--- config.mk ---
export PLATFORM = ihp-sg13g2
export DESIGN_NAME = lpc_capture_sched
export DESIGN_NICKNAME = d
export VERILOG_FILES = /design/src/rtl/lpc_capture_sched.sv
export SDC_FILE = /design/constraint.sdc
export NUM_CORES = 1
export LEC_CHECK = 0
export ABC_AREA = 0
export BUFFER_PORTS_ARGS = -buffer_cell sg13g2_buf_2
export CAP_MARGIN = 30
export CORE_MARGIN = 25
export CORE_UTILIZATION = 55
export CTS_CLUSTER_SIZE = 4
export DETAILED_ROUTE_END_ITERATION = 7
export PLACE_DENSITY = 0.83
export SYNTH_ARGS = -nofsm -noshare
export SYNTH_HDL_FRONTEND = slang
export SYNTH_SLANG_ARGS = --single-unit
--- constraint.sdc ---
create_clock -name lpc_clk -period 4.5 [get_ports lpc_clk]
set_clock_uncertainty 0.2 [all_clocks]
set_input_delay 0.675 -clock lpc_clk [delete_from_list [all_inputs] [get_ports lpc_clk]]
set_output_delay 0.675 -clock lpc_clk [all_outputs]
set_load 0.05 [all_outputs]
--- src/rtl/lpc_capture_sched.sv ---
// Turns the LPC decoder's level-type completion flag into capture events, queues the
// records and serialises them as framed bytes (data frames and overflow notices).
module lpc_capture_sched #(
   parameter int unsigned FIFO_DEPTH = 16,
   parameter logic [7:0]  SYNC_BYTE  = 8'hA5,
   parameter logic [7:0]  OVF_BYTE   = 8'h5A
) (
   input  logic                          lpc_clk,
   input  logic                          lpc_reset,
   input  logic                          enable,
   input  logic                          cap_done,
   input  logic [15:0]                   cap_addr,
   input  logic [7:0]                    cap_data,
   output logic [7:0]                    tx_data,
   output logic                          tx_valid,
   input  logic                          tx_ready,
   output logic [$clog2(FIFO_DEPTH):0]   fifo_level,
   output logic [7:0]                    drop_count,
   output logic                          busy
);

   localparam int unsigned AW = $clog2(FIFO_DEPTH);
   localparam int unsigned LW = AW + 1;
   localparam logic [LW-1:0] FULL_LVL = LW'(FIFO_DEPTH);

   typedef enum logic [2:0] {IDLE, D_SYNC, D_AH, D_AL, D_DATA, O_MARK, O_CNT} state_t;

   state_t        state, state_nxt;
   logic          cap_done_q;
   logic [23:0]   fifo_mem [FIFO_DEPTH];
   logic [AW-1:0] wr_ptr, rd_ptr;
   logic [23:0]   hold_rec;
   logic [7:0]    ovf_snap;
   logic          ovf_pending;

   logic cap_event, pop, full, wr_en, drop, xfer, ovf_clear;

   assign cap_event = cap_done & ~cap_done_q;
   assign pop       = (state == IDLE) && !ovf_pending && (fifo_level != '0);
   assign full      = (fifo_level == FULL_LVL);
   // A pop on the same edge frees a slot, so a full FIFO still accepts the write.
   assign wr_en     = cap_event & enable & (~full | pop);
   assign drop      = cap_event & enable & ~wr_en;
   assign xfer      = tx_valid & tx_ready;
   assign ovf_clear = xfer && (state == O_CNT);

   always_ff @(posedge lpc_clk) begin
      if (wr_en) fifo_mem[wr_ptr] <= {cap_addr, cap_data};
   end

   always_ff @(posedge lpc_clk or negedge lpc_reset) begin
      if (!lpc_reset) begin
         cap_done_q  <= 1'b1;
         wr_ptr      <= '0;
         rd_ptr      <= '0;
         fifo_level  <= '0;
         hold_rec    <= '0;
         ovf_snap    <= '0;
         ovf_pending <= 1'b0;
         drop_count  <= '0;
      end else begin
         cap_done_q <= cap_done;
         if (wr_en) wr_ptr <= wr_ptr + AW'(1);
         if (pop) begin
            rd_ptr   <= rd_ptr + AW'(1);
            hold_rec <= fifo_mem[rd_ptr];
         end
         case ({wr_en, pop})
            2'b10:   fifo_level <= fifo_level + LW'(1);
            2'b01:   fifo_level <= fifo_level - LW'(1);
            default: fifo_level <= fifo_level;
         endcase
         if (state == IDLE && ovf_pending) ovf_snap <= drop_count;
         // A drop coinciding with the notice's final byte starts the next count at 1.
         if (ovf_clear) begin
            drop_count  <= drop ? 8'd1 : 8'd0;
            ovf_pending <= drop;
         end else if (drop) begin
            if (drop_count != '1) drop_count <= drop_count + 8'd1;
            ovf_pending <= 1'b1;
         end
      end
   end

   always_ff @(posedge lpc_clk or negedge lpc_reset) begin
      if (!lpc_reset) state <= IDLE;
      else            state <= state_nxt;
   end

   always_comb begin
      state_nxt = state;
      case (state)
         IDLE: begin
            if (ovf_pending)            state_nxt = O_MARK;
            else if (fifo_level != '0)  state_nxt = D_SYNC;
         end
         D_SYNC: if (xfer) state_nxt = D_AH;
         D_AH:   if (xfer) state_nxt = D_AL;
         D_AL:   if (xfer) state_nxt = D_DATA;
         D_DATA: if (xfer) state_nxt = IDLE;
         O_MARK: if (xfer) state_nxt = O_CNT;
         O_CNT:  if (xfer) state_nxt = IDLE;
         default:          state_nxt = IDLE;
      endcase
   end

   // Outputs decode only flops, so tx_ready never reaches tx_valid/tx_data combinationally.
   always_comb begin
      tx_valid = (state != IDLE);
      tx_data  = '0;
      case (state)
         D_SYNC:  tx_data = SYNC_BYTE;
         D_AH:    tx_data = hold_rec[23:16];
         D_AL:    tx_data = hold_rec[15:8];
         D_DATA:  tx_data = hold_rec[7:0];
         O_MARK:  tx_data = OVF_BYTE;
         O_CNT:   tx_data = ovf_snap;
         default: tx_data = '0;
      endcase
      busy = (state != IDLE) || (fifo_level != '0) || ovf_pending;
   end

endmodule
==> flow_metrics.env, run 1 <==
export IMPL_status="complete, but fails checks"
export IMPL_violations="fanout limit"
export IMPL_metal2_length_mm=38.6
export IMPL_min_to="wr_ptr[2]"
export IMPL_place_inst=1879
export IMPL_wl_per_cell_um=35.3
export IMPL_drv_cap=0
export IMPL_slowest_stage="dfrbpq_1"
export IMPL_max_stage_delay_ns=0.18
export IMPL_htree_num_levels=4
export IMPL_die_h_um=316
export IMPL_grtUsageTotal=0.0932
export IMPL_rows=69
export IMPL_route_metal4_wl_mm=2.13
export IMPL_rsz0062_at_grt="no"
export IMPL_cpMostUsedCell="buf_1"
export IMPL_fp_dieW_um=316
export IMPL_ys_ff_latch=442
export IMPL_area_growth_pct=19.1
export IMPL_critPathBufInv=6
export IMPL_gp_congestion=0.504
export IMPL_worst_pin_slew_ns=0.865
export IMPL_fin_util=0.669
export IMPL_worstSkewPairLatency_ns=0.42
export IMPL_drive_gt1_frac=0.0921
export IMPL_drv_fanout=1
export IMPL_vias_per_cell=6.37
export IMPL_seqPwrFrac=0.452
export IMPL_numCtsBuffers=128
export IMPL_crit_path_start_kind="flop"
export IMPL_n_tap_cell=0
export IMPL_netlist_area_leader_share=0.558
export IMPL_reg2reg_depth=8
export IMPL_yosysTopAreaCell="dfrbpq_1"
export IMPL_postCtsSetupRepairBufs=0
export IMPL_synth_area_mm2=0.0388
export IMPL_antenna_left=0
export IMPL_dp_hpwl_mm=48.4
export IMPL_post_route_min_period_ns=2.82
export IMPL_setup_violations=0
export IMPL_synth_area_top_cells="dfrbpq_1 (56%), mux2_1 (19%), mux4_1 (9.4%)"
export IMPL_worstPathCellList="buf_1, buf_1, buf_1, buf_1, buf_1, nor2b_1, a21oi_1, o21ai_1, nand2_1, o21ai_1, buf_2"
export IMPL_tritoncts="done"
export IMPL_r2r_end="fifo_mem[5][6]"
export IMPL_internal_power_uw=13000
export IMPL_rrSetupSlack_ns=1.91
export IMPL_die_area_mm2=0.0996
export IMPL_peakVddDrop_mv=4.15
export IMPL_syn_inst=1444
export IMPL_hold_depth=1
export IMPL_antenna_cells=0
export IMPL_critPathTopFamily="buffers and inverters"
export IMPL_p_comb_frac=0.203
export IMPL_hold_buffers=0
export IMPL_pin_count=52
export IMPL_drt_iter0_drc=726
export IMPL_root_buffer="buf_8"
export IMPL_crit_type="reg -> out"
export IMPL_p_leak_uw=1.86
export IMPL_hold_path_class="reg -> reg"
export IMPL_hold_violations=0
export IMPL_grt_pass1_wl_mm=107
export IMPL_clk_pin_slew_ns=0.02
export IMPL_cts_resized=0
export IMPL_yosys_warnings=1
export IMPL_firstDrtPassIters=4
export IMPL_endpoint_kind="output port"
export IMPL_finalSetupTns_ns=0
export IMPL_initial_core_util=0.562
export IMPL_syn_avg_cell_area_um2=26.9
export IMPL_reg2reg_from="state[1]"
export IMPL_metal3_length_mm=30.2
export IMPL_critPathMaxFanout=8
export IMPL_power_density_mw_per_mm2=355
export IMPL_slew_headroom=0.655
export IMPL_overflow=0
export IMPL_wirelength_mm=71.0
export IMPL_swShare=0.209
export IMPL_clock_power_share=0.345
export IMPL_synth_cell_types=35
export IMPL_fin_nets=2038
export IMPL_drc=0
export IMPL_fmax_mhz=354
export IMPL_final_max_slew_viol_count=0
export IMPL_cts_path_max_buffers=3
export IMPL_yosysSeqAreaShare=0.558
export IMPL_crit_required_ns=3.62
export IMPL_min_from="wr_ptr[2]"
export IMPL_instances_no_fill=2009
export IMPL_arrival_ns=1.95
export IMPL_core_region_area_mm2=0.0691
export IMPL_antenna_found_initial=0
export IMPL_first_global_vias=13700
export IMPL_io_buffer_count=51
export IMPL_period_share=0.627
export IMPL_grt_max_degree=17
export IMPL_clkSinkCount=442
export IMPL_vias=12800
export IMPL_switchingPower_uw=3430
[final cells by class]
class | instances | area (um^2)
fillers | 2735 | 22900
flip-flops and latches | 442 | 21700
multi-input cells | 812 | 14100
clock buffers | 129 | 5830
tie cells | 384 | 2790
repair buffers | 233 | 1790
inverters | 8 | 43.5
clock inverters | 1 | 7.26
[synth_stat cells]
cell,number
dfrbpq_1,442
mux2_1,415
mux4_1,96
buf_1,88
o21ai_1,75
a21oi_1,46
buf_2,35
buf_16,32
a21o_1,27
nand2_1,27
nand2b_1,24
buf_8,21
nand3_1,19
nor2b_1,16
nor2_1,12
xnor2_1,11
inv_1,8
nand4_1,8
and4_1,6
nor3_1,6
and2_1,5
buf_4,5
and3_1,3
nor4_1,3
xor2_1,3
a22oi_1,2
a21oi_2,1
a221oi_1,1
and2_2,1
nand3b_1,1
nor4_2,1
or2_1,1
or3_1,1
or4_1,1
tiehi,1
[cell families after synthesis]
kind of cell | count (synthesis) | share of synthesized area
flops | 442 | 0.558
simple gates | 135 | 0.0321
buf+inv | 189 | 0.0778
other cells | 1 | 0.000187
xor+xnor | 14 | 0.00524
compound gates | 152 | 0.0384
mux | 511 | 0.288
[registers in the layout, indices dropped and copies added, names as in the netlist]
signal	cells
fifo_mem	384
hold_rec	24
drop_count	8
ovf_snap	8
fifo_level	5
rd_ptr	4
wr_ptr	4
state	3
cap_done_q	1
ovf_pending	1
[per-stage QoR]
| stage | power [uW] | setup slack, ns | hold WS, ns | instance area (um^2) |
|---|---|---|---|---|
| after detailed placement | 10700 | 1.53 | 0.0720 | 40400 |
| after floorplan | 9980 | 2.50 | 0.0626 | 41600 |
| after global routing | 16900 | 1.46 | 0.114 | 46200 |
| after CTS | 16400 | 1.64 | 0.0826 | 46200 |
| after global placement | 10600 | 1.57 | 0.0725 | 40400 |
| final | 16400 | 1.68 | 0.0831 | 46200 |
[power by group through the flow]
stage	sequential, uW	clock, uW	combinational, uW
final	7410	5650	3330
after global routing	7490	5830	3540
after CTS	7410	5660	3320
after detailed placement	7420	0	3240
after global placement	7380	0	3180
after floorplan	7230	0	2740
[how the worst max path moves through the flow]
stage	startpoint	end	slack, ns	cells past startpoint
after floorplan	state[0]	tx_data[1]	2.50	6
after global placement	enable	fifo_mem[15][10]	1.57	7
after detailed placement	cap_done	fifo_mem[0][15]	1.53	8
after CTS	state[0]	tx_data[1]	1.64	11
after global routing	state[0]	tx_data[6]	1.46	10
final	state[0]	tx_data[1]	1.68	11
[worst reg2reg max path, delay by kind of cell (launching register included)]
kind                   cells  stage delay, ns
AOI/OAI and AO/OA          1            0.17
and+or+nand+nor            2            0.77
DFF                        1            0.23
buffers and inverters      4            0.90
muxes                      1            0.20
[per-layer routing]
metal	GRT usage	vias up
Metal5	0	-
Metal4	0.00331	2
Metal3	0.142	275
Metal2	0.237	6089
Metal1	-	6441
[placed cells by master (no fill, tap or decap), drive strengths merged]
cell,n
xnor2,11
nand2b,24
nand4,8
dfrbpq,442
or2,1
and3,3
tiehi,384
mux4,96
nor3,6
or3,1
and2,6
mux2,415
xor2,3
a21oi,47
o21ai,75
a221oi,1
nand3b,1
or4,1
nor2,12
inv,9
buf,362
nand2,27
nor4,4
nor2b,16
and4,6
a21o,27
nand3,19
a22oi,2
Power figures use the tool's default switching activity.
==> run 2, diff against run 1 <==
--- a/config.mk
+++ b/config.mk
@@ -12,7 +12,7 @@
 export CORE_UTILIZATION = 55
 export CTS_CLUSTER_SIZE = 4
 export DETAILED_ROUTE_END_ITERATION = 7
-export PLACE_DENSITY = 0.83
+export PLACE_DENSITY = 0.86
 export SYNTH_ARGS = -nofsm -noshare
 export SYNTH_HDL_FRONTEND = slang
 export SYNTH_SLANG_ARGS = --single-unit
==> constraint.sdc (replaced) <==
create_clock -name lpc_clk -period 2.25 [get_ports lpc_clk]
set_clock_uncertainty 0.2 [all_clocks]
set_input_delay 0.3375 -clock lpc_clk [delete_from_list [all_inputs] [get_ports lpc_clk]]
set_output_delay 0.3375 -clock lpc_clk [all_outputs]
set_load 0.05 [all_outputs]
==> run 2 against run 1 <==
  * Sequential cell count did not move
  * Wire length is 4.8% higher
  * The flow still finishes with violations (fanout limit)
  * Combinational power rose by 110%
  * Sequential power up 100%
  * Largest power group unchanged
  * Critical endpoint is now fifo_mem[14][4]
  * First-iteration DRC count increased by 36%
  * Clock-buffer cell count did not move
  * Final area up 2.2%
  * Cell count rose by 3.2%
==> flow_metrics.env, run 2 (synthesis results as in run 1) <==
export IMPL_worstSkewPairLatency_ns=0.42
export IMPL_dp_hpwl_mm=49.1
export IMPL_core_region_area_mm2=0.0691
export IMPL_rows=69
export IMPL_drive_gt1_frac=0.120
export IMPL_numCtsBuffers=128
export IMPL_route_metal4_wl_mm=3.07
export IMPL_crit_path_start_kind="input pin"
export IMPL_clock_power_share=0.342
export IMPL_hold_violations=0
export IMPL_drt_iter0_drc=985
export IMPL_reg2reg_from="state[2]"
export IMPL_root_buffer="buf_8"
export IMPL_reg2reg_depth=6
export IMPL_period_share=0.954
export IMPL_placed_cell_area_mm2=0.0409
export IMPL_slowest_stage="nand4_1"
export IMPL_seqPwrFrac=0.448
export IMPL_largest_reg_flops=384
export IMPL_fmax_mhz=466
export IMPL_crit_type="in -> reg"
export IMPL_p_leak_uw=1.83
export IMPL_endpoint_kind="flop"
export IMPL_clk_pin_slew_ns=0.02
export IMPL_initial_core_util=0.562
export IMPL_max_stage_delay_ns=0.36
export IMPL_regMostFlops="fifo_mem"
export IMPL_worst_pin_slew_ns=0.398
export IMPL_wl_per_cell_um=35.9
export IMPL_fp_dieW_um=316
export IMPL_tritoncts="done"
export IMPL_internal_power_uw=26100
export IMPL_post_route_min_period_ns=2.15
export IMPL_clkSinkCount=442
export IMPL_crit_start="cap_done"
export IMPL_rrSetupSlack_ns=0.19
export IMPL_wirelength_mm=74.4
export IMPL_final_cell_mix="dfrbpq_1 (441), mux2_1 (415), tiehi (384)"
export IMPL_hold_path_class="reg -> reg"
export IMPL_switchingPower_uw=7070
export IMPL_drv_fanout=1
export IMPL_finalSetupTns_ns=0
export IMPL_drc=0
export IMPL_antenna_found_initial=0
export IMPL_grt_pass1_wl_mm=112
export IMPL_reg_largest_list="fifo_mem: 384 flops, hold_rec: 24 flops"
export IMPL_io_buffer_count=51
export IMPL_die_area_mm2=0.0996
export IMPL_cts_path_max_buffers=3
export IMPL_overflow=0
export IMPL_first_global_vias=14200
export IMPL_pre_cts_slack_ns=0.168
export IMPL_rsz0062_at_grt="no"
export IMPL_violations="fanout limit"
export IMPL_final_max_slew_viol_count=0
export IMPL_metal2_length_mm=41.0
export IMPL_fin_nets=2103
export IMPL_min_to="ovf_snap[7]"
export IMPL_antenna_cells=0
export IMPL_vias_per_cell=6.47
export IMPL_gp_congestion=0.505
export IMPL_min_from="ovf_snap[7]"
export IMPL_peakVddDrop_mv=9.30
export IMPL_cpMostUsedCell="buf_2"
export IMPL_r2r_end="fifo_mem[14][4]"
export IMPL_setup_ws_ns=0.105
export IMPL_swShare=0.213
export IMPL_firstDrtPassIters=5
export IMPL_area_growth_pct=21.8
export IMPL_grt_max_degree=17
export IMPL_p_comb_frac=0.210
export IMPL_slew_headroom=0.841
export IMPL_layout_commonest_cell="dfrbpq_1"
export IMPL_maxUsedRoutingLayer="Metal5"
export IMPL_arrival_ns=2.24
export IMPL_worstPathCellList="dlygate4sd3_1, buf_2, nand3_1, a21oi_2, nand4_1, buf_2, buf_1, mux2_1"
export IMPL_critPathMaxFanout=8
export IMPL_pin_count=52
export IMPL_crit_required_ns=2.34
export IMPL_fin_util=0.684
export IMPL_drv_cap=0
export IMPL_n_tap_cell=0
export IMPL_die_h_um=316
export IMPL_hold_depth=2
export IMPL_grtUsageTotal=0.0971
export IMPL_metal3_length_mm=30.3
export IMPL_setup_violations=0
export IMPL_status="complete, but fails checks"
export IMPL_vias=13400
export IMPL_final_cell_area_mm2=0.0473
export IMPL_antenna_left=0
export IMPL_power_density_mw_per_mm2=702
export IMPL_htree_num_levels=4
## run 2: routing by layer
layer,global-route usage,vias up
Metal1,-,6564
Metal2,0.254,6431
Metal3,0.142,423
Metal4,0.00344,4
Metal5,0,-
## run 2: worst max-delay path: cells and delay by family
family	cells	cell delay [ns]
buffers and inverters	4	0.86
AND/OR/NAND/NOR	2	0.56
multiplexers	1	0.17
AO/OA/AOI/OAI	1	0.29
## run 2: cell type report
type / count / area (um^2)
clock buffer: 129 / 5830
tie: 384 / 2790
multi-input combinational: 812 / 14100
clock inverter: 1 / 7.26
fill: 2615 / 21800
inverter: 8 / 43.5
timing repair buffer: 298 / 2820
sequential: 442 / 21700
## run 2: how the worst max path moves through the flow
stage          cells past startpoint  slack (ns)         endpoint
2_1_floorplan                      6        0.55         state[0]
3_3_place_gp                       7        0.19  fifo_mem[7][15]
3_5_place_dp                       7        0.17   fifo_mem[7][4]
4_1_cts                            8       0.009       tx_data[0]
5_1_grt                            7       0.006       tx_data[0]
6_report                           8        0.10  fifo_mem[14][4]
## run 2: metrics by stage
step	std cells	total power (uW)	hold WS [ns]
4_1_cts	2072	33100	0.0420
3_3_place_gp	1915	21300	0.0822
2_1_floorplan	1827	19900	0.0626
3_5_place_dp	1915	21500	0.0859
5_1_grt	2074	34100	0.0630
6_report	2074	33200	0.0913
## run 2: power groups by stage
stage	combinational [uW]	sequential, uW	clock (uW)
2_1_floorplan	5490	14500	0
3_3_place_gp	6490	14800	0
3_5_place_dp	6650	14900	0
4_1_cts	6880	14900	11300
5_1_grt	7350	15000	11700
6_report	6970	14900	11300
## run 2: timing repair
item                       in CTS  in global routing
setup buffers                   0                  2
hold buffers                   27                  0
resized for setup               6                  8
setup endpoints to repair       5                 10
hold endpoints to repair       66                  0
